This run uses the IHP SG13G2 PDK with a modified .lib file. The gates' delay, capacitance and power values were changed, so the results differ from those of the original IHP SG13G2. The other PDK files (.lef, .gds, wire RC) are unchanged.

[config.mk]
export PLATFORM = ihp-sg13g2
export DESIGN_NAME = debug_display
export DESIGN_NICKNAME = d
export VERILOG_FILES = /design/src/rtl/debug_display.sv
export SDC_FILE = /design/constraint.sdc
export NUM_CORES = 1
export LEC_CHECK = 0
export BUFFER_PORTS_ARGS = -buffer_cell sg13g2_buf_4
export CAP_MARGIN = 20
export CORE_MARGIN = 24
export CORE_UTILIZATION = 35
export DETAILED_ROUTE_END_ITERATION = 8
export LIB_FILES = /design/modified/sg13g2_stdcell_typ_1p20V_25C.lib
export PLACE_DENSITY = 0.55
export SETUP_SLACK_MARGIN = 0.02
export SYNTH_ARGS = -nofsm -noshare
export SYNTH_HDL_FRONTEND = slang
export SYNTH_SLANG_ARGS = --single-unit
[constraint.sdc]
create_clock -name iClock -period 1.8 [get_ports iClock]
set_input_delay 0.09 -clock iClock [delete_from_list [all_inputs] [get_ports iClock]]
set_output_delay 0.09 -clock iClock [all_outputs]
set_load 0.05 [all_outputs]
[src/rtl/debug_display.sv]
// Multi-channel probe viewer: selects one of NUM_CH probe words (manual, auto-cycle,
// step, or frozen snapshot) and renders it as active-low hex glyphs on DIGITS 7-segment digits.
module debug_display #(
  parameter int NUM_CH   = 8,
  parameter int WIDTH    = 32,
  parameter int DIGITS   = 8,
  parameter int DWELL    = 50000000,
  parameter int BLANK_LZ = 0
) (
  input  logic                        iClock,
  input  logic                        iReset_n,
  input  logic [NUM_CH*WIDTH-1:0]     iProbe,
  input  logic [$clog2(NUM_CH)-1:0]   iSel,
  input  logic [1:0]                  iMode,
  input  logic                        iStep,
  input  logic                        iCapture,
  output logic [DIGITS*7-1:0]         oHex,
  output logic [$clog2(NUM_CH)-1:0]   oChannel,
  output logic                        oFrozen,
  output logic                        oSwitch
);

  localparam int SW   = $clog2(NUM_CH);
  localparam int CW   = $clog2(DWELL);
  localparam int VW   = DIGITS * 4;
  localparam int NDIG = (WIDTH + 3) / 4;

  typedef enum logic [1:0] {MANUAL, AUTO, STEP, HOLD} mode_t;

  function automatic logic [6:0] glyph(input logic [3:0] nib);
    case (nib)
      4'h0: glyph = 7'h40;  4'h1: glyph = 7'h79;  4'h2: glyph = 7'h24;  4'h3: glyph = 7'h30;
      4'h4: glyph = 7'h19;  4'h5: glyph = 7'h12;  4'h6: glyph = 7'h02;  4'h7: glyph = 7'h78;
      4'h8: glyph = 7'h00;  4'h9: glyph = 7'h10;  4'hA: glyph = 7'h08;  4'hB: glyph = 7'h03;
      4'hC: glyph = 7'h46;  4'hD: glyph = 7'h21;  4'hE: glyph = 7'h06;  default: glyph = 7'h0E;
    endcase
  endfunction

  // Walk digits top-down so leading-zero blanking knows whether a nonzero nibble sits above.
  function automatic logic [DIGITS*7-1:0] encode(input logic [WIDTH-1:0] v);
    logic [VW+WIDTH-1:0] wide;
    logic [VW-1:0]       ext;
    logic [3:0]          nib;
    logic                seen;
    logic [DIGITS*7-1:0] res;
    wide = {{VW{1'b0}}, v};
    ext  = wide[VW-1:0];
    seen = 1'b0;
    res  = '1;
    for (int d = DIGITS - 1; d >= 0; d--) begin
      nib = ext[d*4 +: 4];
      if (nib != 4'd0) seen = 1'b1;
      if (d < NDIG && (BLANK_LZ == 0 || seen || d == 0)) res[d*7 +: 7] = glyph(nib);
      else res[d*7 +: 7] = 7'h7F;
    end
    return res;
  endfunction

  function automatic logic [DIGITS*7-1:0] reset_hex();
    logic [DIGITS*7-1:0] res;
    for (int d = 0; d < DIGITS; d++)
      res[d*7 +: 7] = (d == 0 || BLANK_LZ == 0) ? 7'h40 : 7'h7F;
    return res;
  endfunction

  localparam logic [DIGITS*7-1:0] RST_HEX = reset_hex();

  logic [WIDTH-1:0] chan [NUM_CH];
  for (genvar k = 0; k < NUM_CH; k++) begin : g_chan
    assign chan[k] = iProbe[k*WIDTH +: WIDTH];
  end

  mode_t            mode, mode_q;
  logic [SW-1:0]    idx, idx_n;
  logic [CW-1:0]    cnt, cnt_n, cnt_base;
  logic [WIDTH-1:0] snap, snap_n, disp;
  logic [31:0]      sel_ext;
  logic             step_q, cap_q, step_edge, cap_edge, mode_chg, advance;

  assign mode     = mode_t'(iMode);
  assign sel_ext  = 32'(iSel);
  assign oChannel = idx;

  always_comb begin
    mode_chg  = (mode != mode_q);
    step_edge = iStep & ~step_q;
    cap_edge  = iCapture & ~cap_q;
    cnt_base  = mode_chg ? '0 : cnt;
    idx_n     = idx;
    cnt_n     = '0;
    snap_n    = snap;
    advance   = 1'b0;
    unique case (mode)
      MANUAL: idx_n = (sel_ext >= 32'(NUM_CH)) ? SW'(NUM_CH - 1) : iSel;
      AUTO: begin
        if (cnt_base == CW'(DWELL - 1)) advance = 1'b1;
        else cnt_n = cnt_base + 1'b1;
      end
      STEP: advance = step_edge;
      HOLD: if (mode_chg || cap_edge) snap_n = chan[idx];
    endcase
    if (advance) idx_n = (idx == SW'(NUM_CH - 1)) ? '0 : idx + 1'b1;
    // Display follows the next index so oHex and oChannel update on the same edge.
    disp = (mode == HOLD) ? snap_n : chan[idx_n];
  end

  always_ff @(posedge iClock or negedge iReset_n) begin
    if (!iReset_n) begin
      idx     <= '0;
      cnt     <= '0;
      snap    <= '0;
      step_q  <= 1'b0;
      cap_q   <= 1'b0;
      mode_q  <= MANUAL;
      oFrozen <= 1'b0;
      oSwitch <= 1'b0;
      oHex    <= RST_HEX;
    end else begin
      idx     <= idx_n;
      cnt     <= cnt_n;
      snap    <= snap_n;
      step_q  <= iStep;
      cap_q   <= iCapture;
      mode_q  <= mode;
      oFrozen <= (mode == HOLD);
      oSwitch <= (idx_n != idx);
      oHex    <= encode(disp);
    end
  end

endmodule

[ihp-sg13g2_excerpts/config.mk]
# From ihp-sg13g2/config.mk (excerpt)
# The design's config.mk overrides what is set with ?=.
export DONT_USE_CELLS += \
sg13g2_lgcp_1 \
sg13g2_sighold \
sg13g2_slgcp_1 \
sg13g2_dfrbp_2
export MIN_ROUTING_LAYER    ?= Metal2
export MAX_ROUTING_LAYER    ?= Metal5
[ihp-sg13g2_excerpts/tech.lef]
# From ihp-sg13g2/lef/sg13g2_tech.lef (excerpt)
LAYER Metal2
  TYPE ROUTING ;
  DIRECTION VERTICAL ;
  PITCH 0.48 ;
  WIDTH 0.20 ;
END Metal2
LAYER Metal3
  TYPE ROUTING ;
  DIRECTION HORIZONTAL ;
  PITCH 0.42 ;
  WIDTH 0.20 ;
END Metal3
LAYER Metal4
  TYPE ROUTING ;
  DIRECTION VERTICAL ;
  PITCH 0.48 ;
  WIDTH 0.20 ;
END Metal4
LAYER Metal5
  TYPE ROUTING ;
  DIRECTION HORIZONTAL ;
  PITCH 0.42 ;
  WIDTH 0.20 ;
END Metal5
# From ihp-sg13g2/lef/sg13g2_stdcell.lef (excerpt)
SITE CoreSite
  CLASS CORE ;
  SIZE 0.48 BY 3.78 ;
END CoreSite
[ihp-sg13g2_excerpts/setRC.tcl]
# From ihp-sg13g2/setRC.tcl (excerpt)
# kohm/um and pF/um, for estimates until the routed wires are extracted.
set_layer_rc -layer Metal2 -resistance 2.53519E-03 -capacitance 1.69121E-04
set_layer_rc -layer Metal3 -resistance 1.54329E-03 -capacitance 1.82832E-04
set_layer_rc -layer Metal4 -resistance 6.31424E-04 -capacitance 1.66454E-04
set_layer_rc -layer Metal5 -resistance 6.84051E-04 -capacitance 8.57431E-05
set_wire_rc -signal -resistance 2.07259E-03 -capacitance 1.73072E-04
set_wire_rc -clock -resistance 2.48603E-03 -capacitance 1.44812E-04
[ihp-sg13g2_excerpts/modified/cells.lib]
/* Modified .lib (not the original IHP SG13G2 values) */
/* Excerpt of the modified library that the flow read. It holds, for a selection of cell families,
   the type with the most total area after synthesis of the first run. Some cells of the worst setup
   path after synthesis of the first run are included. Delay tables are given for some arcs of that
   path, cut to the rows and columns near its slews and loads. Of an arc's conditions, only those
   that set its delay on the path are kept. Further tables are examples, with their first few index
   points only. Everything else is left out. */
/* /design/modified/sg13g2_stdcell_typ_1p20V_25C.lib (modified) */
library (sg13g2_stdcell_typ_1p20V_25C) {
  delay_model : table_lookup;
  capacitive_load_unit (1,pf);
  leakage_power_unit : "1pW";
  time_unit : "1ns";
  voltage_unit : "1V";
  nom_voltage : 1.2;
  power_lut_template (POWER_7x7ds1) {
    variable_1 : input_transition_time;
    variable_2 : total_output_net_capacitance;
  }
  lu_table_template (TIMING_DELAY_7x7ds1) {
    variable_1 : input_net_transition;
    variable_2 : total_output_net_capacitance;
  }
  power_lut_template (passive_POWER_7x1ds1) {
    variable_1 : input_transition_time;
  }
  cell (sg13g2_a21oi_1) {
    area : 9.072;
    cell_leakage_power : 145.386;
    pin (Y) {
      direction : "output";
      function : "!((A1*A2)+B1)";
      max_capacitance : 0.3;
    }
    pin (A1) {
      direction : "input";
      capacitance : 0.00280295;
      rise_capacitance : 0.00277691;
      fall_capacitance : 0.00282899;
    }
    pin (A2) {
      direction : "input";
      capacitance : 0.00283603;
      rise_capacitance : 0.00287911;
      fall_capacitance : 0.00279294;
    }
    pin (B1) {
      direction : "input";
      capacitance : 0.00267681;
      rise_capacitance : 0.00274238;
      fall_capacitance : 0.00261124;
    }
  }
  cell (sg13g2_a221oi_1) {
    area : 14.5152;
    pin (Y) {
      direction : "output";
      function : "!((A1*A2)+(B1*B2)+C1)";
      max_capacitance : 0.3;
      timing () {
        related_pin : "B1";
        timing_sense : negative_unate;
        timing_type : combinational;
        when : "(A1 * !A2 * B2 * !C1)";
        cell_rise (TIMING_DELAY_7x7ds1) {
          index_1 ("0.0186, 0.0966");
          index_2 ("0.001, 0.0234");
          values ( \
            "0.0925725, 0.287345", \
            "0.118442, 0.316171" \
          );
        }
      }
    }
    pin (A1) {
      direction : "input";
      capacitance : 0.00275889;
      rise_capacitance : 0.00273536;
      fall_capacitance : 0.00278242;
    }
    pin (A2) {
      direction : "input";
      capacitance : 0.0027923;
      rise_capacitance : 0.00283721;
      fall_capacitance : 0.0027474;
    }
    pin (B1) {
      direction : "input";
      capacitance : 0.00271981;
      rise_capacitance : 0.00271208;
      fall_capacitance : 0.00272755;
    }
    pin (B2) {
      direction : "input";
      capacitance : 0.00280915;
      rise_capacitance : 0.00286928;
      fall_capacitance : 0.00274902;
    }
    pin (C1) {
      direction : "input";
      capacitance : 0.00265599;
      rise_capacitance : 0.00272803;
      fall_capacitance : 0.00258394;
    }
  }
  cell (sg13g2_and2_1) {
    area : 9.072;
    cell_leakage_power : 170.636;
    pin (X) {
      direction : "output";
      function : "(A*B)";
      max_capacitance : 0.3;
    }
    pin (A) {
      direction : "input";
      capacitance : 0.00251713;
      rise_capacitance : 0.00251893;
      fall_capacitance : 0.00251533;
    }
    pin (B) {
      direction : "input";
      capacitance : 0.00251076;
      rise_capacitance : 0.0025636;
      fall_capacitance : 0.00245791;
    }
  }
  cell (sg13g2_and4_1) {
    area : 14.5152;
    pin (X) {
      direction : "output";
      function : "(A*B*C*D)";
      max_capacitance : 0.3;
      timing () {
        related_pin : "B";
        timing_sense : positive_unate;
        timing_type : combinational;
        cell_rise (TIMING_DELAY_7x7ds1) {
          index_1 ("0.0966, 0.174, 0.3294");
          index_2 ("0.001, 0.0234");
          values ( \
            "0.0973685, 0.149138", \
            "0.111947, 0.164622", \
            "0.134594, 0.189099" \
          );
        }
      }
    }
    pin (A) {
      direction : "input";
      capacitance : 0.00234607;
      rise_capacitance : 0.00233284;
      fall_capacitance : 0.00235931;
    }
    pin (B) {
      direction : "input";
      capacitance : 0.00247083;
      rise_capacitance : 0.00250496;
      fall_capacitance : 0.0024367;
    }
    pin (C) {
      direction : "input";
      capacitance : 0.00246628;
      rise_capacitance : 0.00250962;
      fall_capacitance : 0.00242294;
    }
    pin (D) {
      direction : "input";
      capacitance : 0.00247416;
      rise_capacitance : 0.00252685;
      fall_capacitance : 0.00242146;
    }
  }
  cell (sg13g2_buf_1) {
    area : 7.2576;
    cell_leakage_power : 90.4599;
    pin (X) {
      direction : "output";
      function : "A";
      max_capacitance : 0.3;
    }
    pin (A) {
      direction : "input";
      capacitance : 0.00212759;
      rise_capacitance : 0.00215517;
      fall_capacitance : 0.00210001;
    }
  }
  cell (sg13g2_buf_4) {
    area : 14.5152;
    pin (X) {
      direction : "output";
      function : "A";
      max_capacitance : 1.2;
      timing () {
        related_pin : "A";
        timing_sense : positive_unate;
        timing_type : combinational;
        cell_fall (TIMING_DELAY_7x7ds1) {
          index_1 ("0.0186, 0.0966");
          index_2 ("0.001, 0.0936");
          values ( \
            "0.0524535, 0.106383", \
            "0.0838699, 0.138646" \
          );
        }
      }
    }
    pin (A) {
      direction : "input";
      capacitance : 0.00348002;
      rise_capacitance : 0.00362765;
      fall_capacitance : 0.0033324;
    }
  }
  cell (sg13g2_dfrbpq_1) {
    area : 48.9888;
    cell_leakage_power : 367.572;
    pin (Q) {
      direction : "output";
      function : "IQ";
      max_capacitance : 0.3;
      timing () {
        related_pin : "CLK";
        timing_sense : non_unate;
        timing_type : rising_edge;
        cell_rise (TIMING_DELAY_7x7ds1) {
          index_1 ("0.0186, 0.0966");
          index_2 ("0.001, 0.0234, 0.039");
          values ( \
            "0.12036, 0.170598, 0.203951", \
            "0.14929, 0.199971, 0.233413" \
          );
        }
      }
    }
    pin (CLK) {
      direction : "input";
      capacitance : 0.0026312;
      rise_capacitance : 0.00282088;
      fall_capacitance : 0.00240989;
      internal_power () {
        rise_power (passive_POWER_7x1ds1) {
          index_1 ("0.0186, 0.0966, 0.174");
          values ( \
            "0.0079537, 0.00767556, 0.00769457" \
          );
        }
      }
    }
    pin (D) {
      direction : "input";
      capacitance : 0.00134864;
      rise_capacitance : 0.00133905;
      fall_capacitance : 0.00135823;
    }
    pin (RESET_B) {
      direction : "input";
      capacitance : 0.00483233;
      rise_capacitance : 0.00484176;
      fall_capacitance : 0.00482446;
    }
    ff (IQ,IQN) {
      clear : "RESET_B'";
      clocked_on : "CLK";
      next_state : "D";
    }
  }
  cell (sg13g2_inv_1) {
    area : 5.4432;
    cell_leakage_power : 37.8019;
    pin (Y) {
      direction : "output";
      function : "!(A)";
      max_capacitance : 0.3;
    }
    pin (A) {
      direction : "input";
      capacitance : 0.0030395;
      rise_capacitance : 0.00309435;
      fall_capacitance : 0.00298465;
    }
  }
  cell (sg13g2_inv_4) {
    area : 10.8864;
    pin (Y) {
      direction : "output";
      function : "!(A)";
      max_capacitance : 1.2;
      timing () {
        related_pin : "A";
        timing_sense : negative_unate;
        timing_type : combinational;
        cell_rise (TIMING_DELAY_7x7ds1) {
          index_1 ("0.0186, 0.0966, 0.174");
          index_2 ("0.001, 0.0936");
          values ( \
            "0.0105273, 0.053178", \
            "0.0195716, 0.0798991", \
            "0.0239217, 0.101014" \
          );
        }
      }
    }
    pin (A) {
      direction : "input";
      capacitance : 0.0118944;
      rise_capacitance : 0.0121076;
      fall_capacitance : 0.011681;
    }
  }
  cell (sg13g2_mux2_1) {
    area : 18.144;
    pin (X) {
      direction : "output";
      function : "(!S*A0)+(S*A1)";
      max_capacitance : 0.3;
      timing () {
        related_pin : "S";
        timing_sense : negative_unate;
        timing_type : combinational;
        when : "(A0 * !A1)";
        cell_fall (TIMING_DELAY_7x7ds1) {
          index_1 ("0.0186, 0.0966");
          index_2 ("0.001, 0.0234");
          values ( \
            "0.105341, 0.15556", \
            "0.130714, 0.180878" \
          );
        }
      }
    }
    pin (A0) {
      direction : "input";
      capacitance : 0.00230786;
      rise_capacitance : 0.0023431;
      fall_capacitance : 0.00227261;
    }
    pin (A1) {
      direction : "input";
      capacitance : 0.00239423;
      rise_capacitance : 0.00242933;
      fall_capacitance : 0.00235913;
    }
    pin (S) {
      direction : "input";
      capacitance : 0.00419176;
      rise_capacitance : 0.00423017;
      fall_capacitance : 0.00415334;
    }
  }
  cell (sg13g2_mux4_1) {
    area : 38.1024;
    cell_leakage_power : 292.934;
    pin (X) {
      direction : "output";
      function : "(A0*(!S0*!S1))+(A1*(S0*!S1))+(A2*(!S0*S1))+(A3*(S0*S1))";
      max_capacitance : 0.3;
      internal_power () {
        related_pin : "S1";
        rise_power (POWER_7x7ds1) {
          index_1 ("0.0186, 0.0966, 0.174");
          index_2 ("0.001, 0.0234");
          values ( \
            "0.00580045, 0.00603382", \
            "0.0060293, 0.00631197", \
            "0.00624142, 0.00645522" \
          );
        }
      }
    }
    pin (A0) {
      direction : "input";
      capacitance : 0.00230939;
      rise_capacitance : 0.00234548;
      fall_capacitance : 0.0022733;
    }
    pin (A1) {
      direction : "input";
      capacitance : 0.00229058;
      rise_capacitance : 0.00232446;
      fall_capacitance : 0.00225672;
    }
    pin (A2) {
      direction : "input";
      capacitance : 0.00230827;
      rise_capacitance : 0.00234292;
      fall_capacitance : 0.00227362;
    }
    pin (A3) {
      direction : "input";
      capacitance : 0.00235953;
      rise_capacitance : 0.00239321;
      fall_capacitance : 0.00232584;
    }
    pin (S0) {
      direction : "input";
      capacitance : 0.00684649;
      rise_capacitance : 0.00815945;
      fall_capacitance : 0.00553353;
    }
    pin (S1) {
      direction : "input";
      capacitance : 0.00416498;
      rise_capacitance : 0.00421084;
      fall_capacitance : 0.00411912;
    }
  }
  cell (sg13g2_nand2_1) {
    area : 7.2576;
    cell_leakage_power : 52.8096;
    pin (Y) {
      direction : "output";
      function : "!(A*B)";
      max_capacitance : 0.3;
    }
    pin (A) {
      direction : "input";
      capacitance : 0.00317452;
      rise_capacitance : 0.0032204;
      fall_capacitance : 0.00312864;
    }
    pin (B) {
      direction : "input";
      capacitance : 0.00327593;
      rise_capacitance : 0.00340563;
      fall_capacitance : 0.00314622;
    }
  }
  cell (sg13g2_nand4_1) {
    area : 10.8864;
    pin (Y) {
      direction : "output";
      function : "!(A*B*C*D)";
      max_capacitance : 0.3;
      timing () {
        related_pin : "A";
        timing_sense : negative_unate;
        timing_type : combinational;
        cell_fall (TIMING_DELAY_7x7ds1) {
          index_1 ("0.0186, 0.0966, 0.174");
          index_2 ("0.001, 0.0234");
          values ( \
            "0.0325711, 0.13464", \
            "0.0474718, 0.153616", \
            "0.0579707, 0.172565" \
          );
        }
      }
    }
    pin (A) {
      direction : "input";
      capacitance : 0.00315813;
      rise_capacitance : 0.00319272;
      fall_capacitance : 0.00312354;
    }
    pin (B) {
      direction : "input";
      capacitance : 0.00331137;
      rise_capacitance : 0.00341768;
      fall_capacitance : 0.00320506;
    }
    pin (C) {
      direction : "input";
      capacitance : 0.00333198;
      rise_capacitance : 0.00345226;
      fall_capacitance : 0.00321169;
    }
    pin (D) {
      direction : "input";
      capacitance : 0.00329927;
      rise_capacitance : 0.0034334;
      fall_capacitance : 0.00316516;
    }
  }
  cell (sg13g2_nor2_1) {
    area : 7.2576;
    cell_leakage_power : 65.5096;
    pin (Y) {
      direction : "output";
      function : "!(A+B)";
      max_capacitance : 0.3;
    }
    pin (A) {
      direction : "input";
      capacitance : 0.00337515;
      rise_capacitance : 0.00334352;
      fall_capacitance : 0.00340679;
    }
    pin (B) {
      direction : "input";
      capacitance : 0.00324016;
      rise_capacitance : 0.00332197;
      fall_capacitance : 0.00315833;
    }
  }
  cell (sg13g2_nor4_2) {
    area : 21.7728;
    pin (Y) {
      direction : "output";
      function : "!(A+B+C+D)";
      max_capacitance : 0.6;
      timing () {
        related_pin : "C";
        timing_sense : negative_unate;
        timing_type : combinational;
        cell_rise (TIMING_DELAY_7x7ds1) {
          index_1 ("0.0186, 0.0966, 0.174");
          index_2 ("0.001, 0.0468");
          values ( \
            "0.0786811, 0.315195", \
            "0.0990419, 0.337661", \
            "0.112729, 0.358549" \
          );
        }
      }
    }
    pin (A) {
      direction : "input";
      capacitance : 0.00639236;
      rise_capacitance : 0.00631851;
      fall_capacitance : 0.00646619;
    }
    pin (B) {
      direction : "input";
      capacitance : 0.00634605;
      rise_capacitance : 0.00632679;
      fall_capacitance : 0.0063653;
    }
    pin (C) {
      direction : "input";
      capacitance : 0.00629599;
      rise_capacitance : 0.00632717;
      fall_capacitance : 0.00626481;
    }
    pin (D) {
      direction : "input";
      capacitance : 0.00614271;
      rise_capacitance : 0.00634773;
      fall_capacitance : 0.00593768;
    }
  }
  cell (sg13g2_o21ai_1) {
    area : 9.072;
    cell_leakage_power : 164.632;
    pin (Y) {
      direction : "output";
      function : "!((A1+A2)*B1)";
      max_capacitance : 0.3;
      timing () {
        related_pin : "A2";
        timing_sense : negative_unate;
        timing_type : combinational;
        cell_fall (TIMING_DELAY_7x7ds1) {
          index_1 ("0.0966, 0.174");
          index_2 ("0.001, 0.0234, 0.039");
          values ( \
            "0.0456729, 0.123181, 0.170643", \
            "0.054948, 0.144286, 0.193997" \
          );
        }
      }
      internal_power () {
        related_pin : "B1";
        rise_power (POWER_7x7ds1) {
          index_1 ("0.0186, 0.0966, 0.174");
          index_2 ("0.001, 0.0234, 0.039");
          values ( \
            "0.00139817, 0.00182217, 0.00181587", \
            "0.00127155, 0.00162731, 0.00165948", \
            "0.00139397, 0.00150788, 0.00162045" \
          );
        }
      }
    }
    pin (A1) {
      direction : "input";
      capacitance : 0.00404586;
      rise_capacitance : 0.00415702;
      fall_capacitance : 0.0039347;
    }
    pin (A2) {
      direction : "input";
      capacitance : 0.00400872;
      rise_capacitance : 0.00423305;
      fall_capacitance : 0.00378439;
    }
    pin (B1) {
      direction : "input";
      capacitance : 0.00385156;
      rise_capacitance : 0.00395954;
      fall_capacitance : 0.00374357;
    }
  }
  cell (sg13g2_or2_1) {
    area : 9.072;
    cell_leakage_power : 106.852;
    pin (X) {
      direction : "output";
      function : "(A+B)";
      max_capacitance : 0.3;
      timing () {
        related_pin : "A";
        timing_sense : positive_unate;
        timing_type : combinational;
        cell_rise (TIMING_DELAY_7x7ds1) {
          index_1 ("0.0186, 0.0966, 0.174");
          index_2 ("0.001, 0.0234, 0.039");
          values ( \
            "0.0315654, 0.068511, 0.0928334", \
            "0.052377, 0.0896157, 0.113968", \
            "0.0657983, 0.103524, 0.127853" \
          );
        }
      }
    }
    pin (A) {
      direction : "input";
      capacitance : 0.00281437;
      rise_capacitance : 0.0028036;
      fall_capacitance : 0.00282514;
    }
    pin (B) {
      direction : "input";
      capacitance : 0.00261872;
      rise_capacitance : 0.00267781;
      fall_capacitance : 0.00255961;
    }
  }
  cell (sg13g2_xnor2_1) {
    area : 14.5152;
    cell_leakage_power : 194.767;
    pin (Y) {
      direction : "output";
      function : "!(A^B)";
      max_capacitance : 0.3;
      timing () {
        related_pin : "A";
        timing_sense : non_unate;
        timing_type : combinational;
        cell_rise (TIMING_DELAY_7x7ds1) {
          index_1 ("0.0186, 0.0966, 0.174");
          index_2 ("0.001, 0.0234, 0.039");
          values ( \
            "0.0467806, 0.160317, 0.237658", \
            "0.0704665, 0.187981, 0.265636", \
            "0.0851806, 0.211876, 0.290201" \
          );
        }
      }
    }
    pin (A) {
      direction : "input";
      capacitance : 0.00618397;
      rise_capacitance : 0.00622048;
      fall_capacitance : 0.00614746;
    }
    pin (B) {
      direction : "input";
      capacitance : 0.00559714;
      rise_capacitance : 0.00562057;
      fall_capacitance : 0.00557371;
    }
  }
}
Results with the modified .lib:
### Use of the excerpt's cells after synthesis of the first run

Instances and area
* dfrbpq_1: number 123, total area 6025.6 um2
* mux4_1: number 97, total area 3695.9 um2
* o21ai_1: number 148, total area 1342.7 um2
* mux2_1: number 72, total area 1306.4 um2
* nand2_1: number 111, total area 805.6 um2
* nor2_1: number 87, total area 631.4 um2
* a21oi_1: number 55, total area 499.0 um2
* a221oi_1: number 30, total area 435.5 um2
* buf_1: number 58, total area 420.9 um2
* xnor2_1: number 20, total area 290.3 um2
* buf_4: number 18, total area 261.3 um2
* inv_1: number 42, total area 228.6 um2
* and2_1: number 20, total area 181.4 um2
* and4_1: number 5, total area 72.6 um2
* or2_1: number 8, total area 72.6 um2
* nand4_1: number 6, total area 65.3 um2
* nor4_2: number 1, total area 21.8 um2
* inv_4: number 1, total area 10.9 um2
* types not in the excerpt (18): number 277, total area 2969.5 um2
* all cells: number 1179, total area 19337.2 um2

### Worst setup path after synthesis of the first run, arc by arc

No wires, ideal clock.

* kind: register to register
* launch clock arrival: 0.0000 ns

Arcs
* dfrbpq_1: pins CLK->Q, transitions rise->rise, input slew 0.0000 ns, fanout 1, load capacitance 0.0025 pF, cell delay 0.1168 ns, output arrival 0.1168 ns
* buf_2: pins A->X, transitions rise->rise, input slew 0.0176 ns, fanout 5, load capacitance 0.0186 pF, cell delay 0.0694 ns, output arrival 0.1862 ns
* nand4_1: pins A->Y, transitions rise->fall, input slew 0.0413 ns, fanout 3, load capacitance 0.0152 pF, cell delay 0.1025 ns, output arrival 0.2887 ns
* nor4_2: pins C->Y, transitions fall->rise, input slew 0.1143 ns, fanout 6, load capacitance 0.0178 pF, cell delay 0.1904 ns, output arrival 0.4791 ns
* and4_1: pins B->X, transitions rise->rise, input slew 0.1841 ns, fanout 1, load capacitance 0.0036 pF, cell delay 0.1196 ns, output arrival 0.5987 ns
* buf_4: pins A->X, transitions rise->rise, input slew 0.0273 ns, fanout 9, load capacitance 0.0277 pF, cell delay 0.0818 ns, output arrival 0.6804 ns
* mux2_1: pins S->X, transitions rise->fall, input slew 0.0376 ns, fanout 1, load capacitance 0.0079 pF, cell delay 0.1270 ns, output arrival 0.8075 ns
* buf_8: pins A->X, transitions fall->fall, input slew 0.0382 ns, fanout 7, load capacitance 0.0478 pF, cell delay 0.0747 ns, output arrival 0.8822 ns
* inv_4: pins A->Y, transitions fall->rise, input slew 0.0284 ns, fanout 5, load capacitance 0.0408 pF, cell delay 0.0310 ns, output arrival 0.9131 ns
* buf_8: pins A->X, transitions rise->rise, input slew 0.0316 ns, fanout 10, load capacitance 0.0748 pF, cell delay 0.0765 ns, output arrival 0.9896 ns
* mux4_1: pins S0->X, transitions rise->fall, input slew 0.0424 ns, fanout 1, load capacitance 0.0028 pF, cell delay 0.1621 ns, output arrival 1.1517 ns
* a221oi_1: pins A2->Y, transitions fall->rise, input slew 0.0287 ns, fanout 1, load capacitance 0.0042 pF, cell delay 0.1468 ns, output arrival 1.2985 ns
* o21ai_1: pins A2->Y, transitions rise->fall, input slew 0.1196 ns, fanout 1, load capacitance 0.0033 pF, cell delay 0.0569 ns, output arrival 1.3554 ns
* buf_4: pins A->X, transitions fall->fall, input slew 0.0390 ns, fanout 10, load capacitance 0.0344 pF, cell delay 0.0802 ns, output arrival 1.4356 ns
* and2_1: pins A->X, transitions fall->fall, input slew 0.0346 ns, fanout 1, load capacitance 0.0021 pF, cell delay 0.0409 ns, output arrival 1.4765 ns
* buf_1: pins A->X, transitions fall->fall, input slew 0.0117 ns, fanout 4, load capacitance 0.0122 pF, cell delay 0.0648 ns, output arrival 1.5414 ns
* a221oi_1: pins B1->Y, transitions fall->rise, input slew 0.0393 ns, fanout 1, load capacitance 0.0013 pF, cell delay 0.1024 ns, output arrival 1.6438 ns

* data arrival time: 1.6438 ns
* data required time: 1.6946 ns
* setup slack: 0.0509 ns

Results with the modified .lib:
==> run_results.csv, run 1 <==
group,metric,value,unit
final_layout,diodes,0,
worst_setup_path,worstPathMaxFanout,7,
routing,num_vias,11300,
routing,wl_metal2,31900,um
final_layout,finalCoreUtilization,53.0,%
worst_hold_path,hold_path.class,"input pin to flip-flop",
job,maxCapViolCount,0,
die,dieWidth,283,um
final_layout,stdcell_count,1817,
synthesis,synth_fp_nets,1444,
timing,setup_violations,1,
global_route,antenna_found_initial,0,
timing,grt_setup_unrepaired,"true",
clock_network,cts_tree,"done",
routing,metal4_length,1520,um
synthesis,syn_inst,1179,
clock_network,htree_num_levels,5,
routing,first_iter_violations,607,
worst_setup_path,arrival,2.00,ns
clock_network,path_clk_slew,0.02,ns
synthesis,ys_warn_count,1,
final_layout,layout.area.seq,6030,um2
timing,slew_headroom,85.1,%
timing,hold_slack,0.101,ns
place,dp_hpwl,50500,um
global_route,grt_pass1_wl,88100,um
worst_setup_path,endpoint_kind,"flip-flop",
power,leakagePower,1300,nW
synthesis,yosysSeqAreaShare,31.2,%
timing,finalCriticalPeriod,1.80,ns
worst_setup_path,path_class,"flip-flop to flip-flop",
power,power,0.0140,W
worst_setup_path,critPathSlowestCell,"mux2_2",
synthesis,synth.distinct_cells,36,
synthesis,netlist_area,19300,um2
worst_setup_path,cpPeakStageDelay,0.18,ns
timing,fmax,555,MHz
worst_setup_path,crit_chain,"xor2_1 > buf_2 > nor4_2 > and4_1 > mux2_2 > buf_8 > inv_16 > buf_8 > mux4_1 > a221oi_1 > a21o_1 > buf_2 > xnor2_1 > a21oi_2 > a21oi_2",
clock_network,tritoncts.num_buffers,49,
timing,worst_slack,-0.00155,ns
routing,ant_nets,0,
global_route,gr-usage-all-layers,9.65,%
final_layout,multiInputGateArea,12100,um2
clock_network,cts.path.max_buffers,3,
final_layout,finalNetCount,2079,
routing,drc,0,
worst_setup_path,start_kind,"flip-flop",
global_route,grt_max_degree,17,
global_route,overflow,0,
timing,fin_setup_tns,-0.00155,ns
die,fp.dieH,283,um
power,powerDensity,489,nW/um2
die,start_util,35.7,%
die,fp.coreArea,54100,um2
timing,finalCritPeriodShare,100,%
outcome,violations,"max-fanout violations, negative setup slack",
global_route,first_global_vias,11700,
place,dp_cells,1705,
clock_network,insertion_delay,0.30,ns
timing,hold_violations,0,
final_layout,drive_gt1_share,31.6,%
routing,wl,61800,um
die,rows,61,
die,io_pins,326,
synthesis,syn_area_per_cell,16.4,um2
routing,wl_metal3,28300,um
place,place_congestion,0.623,
die,die-area,80100,um2
power,ir_drop,16.9,mV
final_layout,area_growth,48.2,%
final_layout,fillCellCount,3030,
place,portBuffers,325,
routing,routed_via_density,6.23,
clock_network,cts_sinks,123,
timing,drv_fanout,1,
die,tap_cells,0,
clock_network,cts_root_buf,"buf_8",
routing,first_pass_iters,5,
timing,max_slew.worst_pin.slew,0.374,ns
timing,clock_skew,0.00800,ns
worst_setup_path,required,2.00,ns
timing,slew_violations,0,
outcome,status,"complete, but fails checks",
synthesis,ys_seq_elements,123,
routing,wire_per_inst,34.0,um
kinds of logic (layout without fill, tap and decap cells):
family                    after synthesis  count (layout)  synth area share (%)
and+or+nand+nor                       419             419                  18.4
AOI/OAI and AO/OA                     270             270                  14.1
muxes                                 169             169                  25.9
buffers and inverters                 160             798                  7.63
DFF                                   123             123                  31.2
xor gates and xnor gates               38              38                  2.85
routing by layer:
layer	GRT usage, %	up-vias	part of all wire (%)
Metal2	22.9	5286	52
Metal1	-	5763	-
Metal5	0	-	0.021
Metal4	0.0956	6	2.5
Metal3	16.3	273	46
report_power, final:
part           internal, W  total (W)  switching (W)
Combinational      0.00312    0.00663        0.00350
Clock              0.00266    0.00376        0.00111
Sequential         0.00344    0.00363       0.000188
Total              0.00922     0.0140        0.00480
placed cells by master (no fill, tap or decap), drive strengths merged:
master / n
dlygate4sd3: 3
xnor2: 20
nand2: 111
nand3: 73
and4: 5
mux4: 97
nor3: 19
nand4: 6
dfrbpq: 123
a21oi: 62
xor2: 18
nor2b: 39
mux2: 72
a22oi: 17
a221oi: 30
nor4: 5
nor2: 90
and3: 2
or3: 3
buf: 747
or4: 1
a21o: 13
inv: 48
nand2b: 32
and2: 20
nand3b: 5
o21ai: 148
or2: 8
worst paths after layout:
kind                            cells after the start                  end  slack, ns                start
worst min-delay path                                3  mode_q[1]$_DFF_PN0_       0.10             iMode[1]
min in group asynchronous                           2    cnt[22]$_DFF_PN0_       0.12             iReset_n
max in group asynchronous                           4   oHex[20]$_DFF_PN1_       1.34             iReset_n
worst max-delay path                               15    oHex[3]$_DFF_PN0_     -0.002  mode_q[0]$_DFF_PN0_
worst max register to register                     15    oHex[3]$_DFF_PN0_     -0.002  mode_q[0]$_DFF_PN0_
worst min register to register                      2   snap[26]$_DFF_PN0_       0.22   snap[26]$_DFF_PN0_
state kept, by name, indices dropped and copies added (netlist names):
| name | count |
|---|---|
| oChannel | 3 |
| mode_q | 2 |
| oFrozen | 1 |
| cnt | 26 |
| oHex | 56 |
| oSwitch | 1 |
| cap_q | 1 |
| snap | 32 |
| step_q | 1 |
synthesized netlist by cell type:
cell type  instances  share of area (%)
and4_1             5               0.38
nor2_1            87                3.3
nor2_2             3               0.17
mux4_1            97                 19
mux2_1            72                6.8
a21oi_1           55                2.6
nand4_1            6               0.34
nand2_1          111                4.2
and2_1            20               0.94
xnor2_1           20                1.5
nor2b_1           37                1.7
xor2_1            18                1.4
nor4_2             1               0.11
and3_1             2               0.13
a21oi_2            7               0.53
nand3b_1           5               0.33
nand3_1           73                3.4
buf_1             58                2.2
buf_16             1               0.23
inv_4              1              0.056
a22oi_1           17               0.95
buf_2             30                1.4
or4_1              1              0.075
or3_1              3               0.20
buf_8             10                1.2
a221oi_1          30                2.3
nand2b_1          32                1.5
nor2b_2            2               0.13
buf_4             18                1.4
or2_1              8               0.38
dfrbpq_1         123                 31
nor4_1             4               0.23
inv_1             42                1.2
a21o_1            13               0.85
nor3_1            19               0.89
o21ai_1          148                6.9
final cells by class:
type | count | area share [%]
inverter | 43 | 0.918
timing repair buffer | 701 | 30.5
clock buffer | 49 | 5.25
multi-input combinational | 896 | 42.2
clock inverter | 5 | 0.0950
sequential | 123 | 21.0
timing repair:
item / 4_1_cts / 5_1_grt
endpoints found under the hold margin: 3 / 0
resized for setup: 15 / 113
setup buffers: 8 / 49
endpoints found under the setup margin: 56 / 57
hold buffers: 3 / 0
cloned: 0 / 0
pin swaps: 15 / 71
metrics by stage:
stage / setup slack, ns / area (um2)
global placement: -0.107 / 25800
global route: -0.119 / 28700
floorplan: 0.0509 / 19300
CTS: 0.00934 / 27600
finish: -0.00155 / 28700
detailed placement: -0.0962 / 25800
critical path, delay by kind of cell (launching register included):
family          cells  cell delay (ns)
compound gates      4             0.41
xor+xnor            2             0.20
buf+inv             5             0.35
flops               1             0.13
mux                 2             0.34
simple gates        2             0.25
(Power assumes the default switching activity.)
==> run 2, diff against run 1 <==
--- a/config.mk
+++ b/config.mk
@@ -7,10 +7,12 @@
 export LEC_CHECK = 0
 export BUFFER_PORTS_ARGS = -buffer_cell sg13g2_buf_4
 export CAP_MARGIN = 20
+export CORE_ASPECT_RATIO = 0.6
 export CORE_MARGIN = 24
 export CORE_UTILIZATION = 35
 export DETAILED_ROUTE_END_ITERATION = 8
 export LIB_FILES = /design/modified/sg13g2_stdcell_typ_1p20V_25C.lib
+export MAX_ROUTING_LAYER = Metal4
 export PLACE_DENSITY = 0.55
 export SETUP_SLACK_MARGIN = 0.02
 export SYNTH_ARGS = -nofsm -noshare
Results with the modified .lib:
==> run 2 against run 1 <==
Compared with the run above: clock power is 40% higher; register-to-register slack worse by 0.06 ns; the run still ends with max-fanout violations, negative setup slack unresolved; fmax is 3.1% lower; combinational power is 5.7% higher; critical path type unchanged; setup slack worse by 0.059 ns; via count is 1.2% higher; routed wire length is 5.8% higher; utilization is 2.8 points higher; sequential power hardly changed; final area is 4.8% higher; count of clock-buffer cells in the layout stayed put; power is 13% higher.
==> run_results.csv, run 2 (synthesis results as in run 1) <==
group,metric,value,unit
clock_network,cts_root_buf,"buf_16",
timing,slew_headroom,83.8,%
timing,finalCritPeriodShare,103,%
final_layout,largest_reg_flops,56,
clock_network,cts_sinks,123,
final_layout,drive_gt1_share,33.5,%
die,tap_cells,0,
worst_setup_path,required,1.96,ns
worst_setup_path,path_class,"flip-flop to flip-flop",
worst_setup_path,start_kind,"flip-flop",
timing,finalCriticalPeriod,1.86,ns
worst_hold_path,min_path_cells,2,
power,leakagePower,1270,nW
worst_setup_path,arrival,2.02,ns
routing,drc,0,
final_layout,layout.area.seq,6030,um2
global_route,gr-usage-all-layers,14.2,%
die,start_util,35.9,%
global_route,grt_pass1_wl,92800,um
clock_network,path_clk_slew,0.02,ns
job,maxCapViolCount,0,
final_layout,final_cell_mix,"353 x buf_4, 241 x buf_1, 148 x o21ai_1, 122 x dfrbpq_1, 107 x nand2_1",
routing,wl,65400,um
final_layout,final_common_cell,"buf_4",
routing,wire_per_inst,35.5,um
timing,hold_violations,0,
die,fp.coreArea,53900,um2
die,io_pins,326,
die,rows,47,
final_layout,regMostFlops,"oHex",
final_layout,area_growth,55.3,%
final_layout,fin_area,30000,um2
timing,fmax,538,MHz
worst_setup_path,endpoint_kind,"flip-flop",
clock_network,tritoncts.num_buffers,49,
clock_network,cts_tree,"done",
clock_network,cts.path.max_buffers,3,
timing,worst_slack,-0.0601,ns
final_layout,finalCoreUtilization,55.7,%
routing,routed_via_density,6.23,
place,place_congestion,0.785,
final_layout,fillCellCount,2937,
worst_setup_path,r2r-start,"mode_q[1]$_DFF_PN0_",
worst_setup_path,r2r_slack,-0.06,ns
final_layout,finalNetCount,2103,
final_layout,diodes,0,
place,dpl_cell_area,25800,um2
global_route,grt_max_degree,17,
timing,clock_skew,0.0258,ns
timing,slew_violations,0,
final_layout,multiInputGateArea,12200,um2
worst_setup_path,worstPathMaxFanout,7,
clock_network,insertion_delay,0.25,ns
clock_network,htree_num_levels,5,
worst_hold_path,hold_path.class,"input pin to flip-flop",
routing,first_iter_violations,534,
timing,drv_fanout,1,
final_layout,top_regs,"oHex (56), snap (32), cnt (26)",
die,die-area,80900,um2
global_route,antenna_found_initial,0,
outcome,violations,"max-fanout violations, negative setup slack",
timing,setup_violations,29,
outcome,status,"complete, but fails checks",
timing,grt_setup_unrepaired,"true",
place,dp_cells,1690,
power,ir_drop,12.8,mV
worst_setup_path,r2r-end,"oHex[53]$_DFF_PN0_",
place,dp_hpwl,53800,um
power,powerDensity,529,nW/um2
routing,ant_nets,0,
routing,num_vias,11500,
worst_hold_path,hold_end,"mode_q[0]$_DFF_PN0_",
die,dieWidth,351,um
routing,first_pass_iters,5,
global_route,overflow,0,
worst_setup_path,rr_worst_depth,18,
timing,max_slew.worst_pin.slew,0.406,ns
place,portBuffers,325,
global_route,first_global_vias,12400,
worst_hold_path,hold_start,"iMode[0]",
final_layout,stdcell_count,1841,
die,fp.dieH,230,um
[run 2: changes by cell type in the layout (fill, tap and decap cells not counted), moves of 2 or more]
cell      delta
buf_8       -10
nor3_2       +3
buf_16      +34
a21o_2       +2
and2_1       -4
nand2b_2     +5
nand2b_1     -5
nor3_1       -3
a21o_1       -2
and2_2       +4
[run 2: area by class of cell]
cell class / count / share of cell area, %
Multi-Input combinational cell: 896 / 40.6
Timing Repair Buffer: 725 / 31.1
Clock inverter: 5 / 0.0906
Clock buffer: 49 / 7.40
Inverter: 43 / 0.828
Sequential cell: 123 / 20.1
[run 2: metrics by stage]
step	hold slack, ns	total power (W)	setup WS, ns	TNS [ns]
4_1_cts	0.0140	0.0153	-0.00495	-0.00495
3_5_place_dp	0.169	0.00988	-0.132	-3.60
6_report	0.0356	0.0159	-0.0601	-0.695
3_3_place_gp	0.168	0.00982	-0.128	-3.04
5_1_grt	0.0120	0.0166	-0.204	-7.52
2_1_floorplan	0.115	0.00731	0.0509	0
[run 2: power breakdown]
group	internal, W	switching, W	total [W]
combinational	0.00334	0.00368	0.00701
clock	0.00398	0.00127	0.00525
sequential	0.00344	0.000174	0.00362
total	0.0108	0.00512	0.0159
[run 2: timing repair]
item	CTS	global route
hold buffers	3	0
setup buffers	43	55
endpoints found under the hold margin	3	0
resized for setup	34	149
pin swaps	30	82
endpoints found under the setup margin	56	61
[run 2: worst max-delay path by stage]
| stage | startpoint | end | slack (ns) | cells after the start |
|---|---|---|---|---|
| finish | mode_q[1]$_DFF_PN0_ | oHex[53]$_DFF_PN0_ | -0.06 | 18 |
| global route | cnt[0]$_DFF_PN0_ | oHex[35]$_DFF_PN0_ | -0.20 | 15 |
| CTS | mode_q[1]$_DFF_PN0_ | oHex[48]$_DFF_PN1_ | -0.005 | 15 |
| detailed placement | iMode[0] | oHex[11]$_DFF_PN0_ | -0.13 | 18 |
| global placement | iMode[0] | oHex[11]$_DFF_PN0_ | -0.13 | 18 |
| floorplan | cnt[0]$_DFF_PN0_ | oHex[27]$_DFF_PN1_ | 0.05 | 16 |
[run 2: layer usage]
| layer | routed length, um | GRT usage, % | part of all wire (%) | vias up |
|---|---|---|---|---|
| Metal1 | - | - | - | 5821 |
| Metal2 | 31300 | 21.8 | 48 | 5408 |
| Metal3 | 32900 | 19.2 | 50 | 237 |
| Metal4 | 1190 | 0.0374 | 1.8 | 0 |
| Metal5 | 0 | - | 0 | - |
[run 2: critical path: stages (launching register included)]
cell      delay (ns)
dfrbpq_1        0.13
xor2_1          0.12
buf_1           0.09
nor4_2          0.13
nand4_1         0.14
and4_1          0.08
nor2_2          0.08
buf_2           0.08
buf_8           0.07
buf_8           0.06
buf_8           0.05
mux2_1          0.11
a221oi_1        0.19
a21oi_2         0.10
buf_8           0.09
buf_8           0.06
nand2b_2        0.06
a21o_1          0.11
nand2_1         0.02
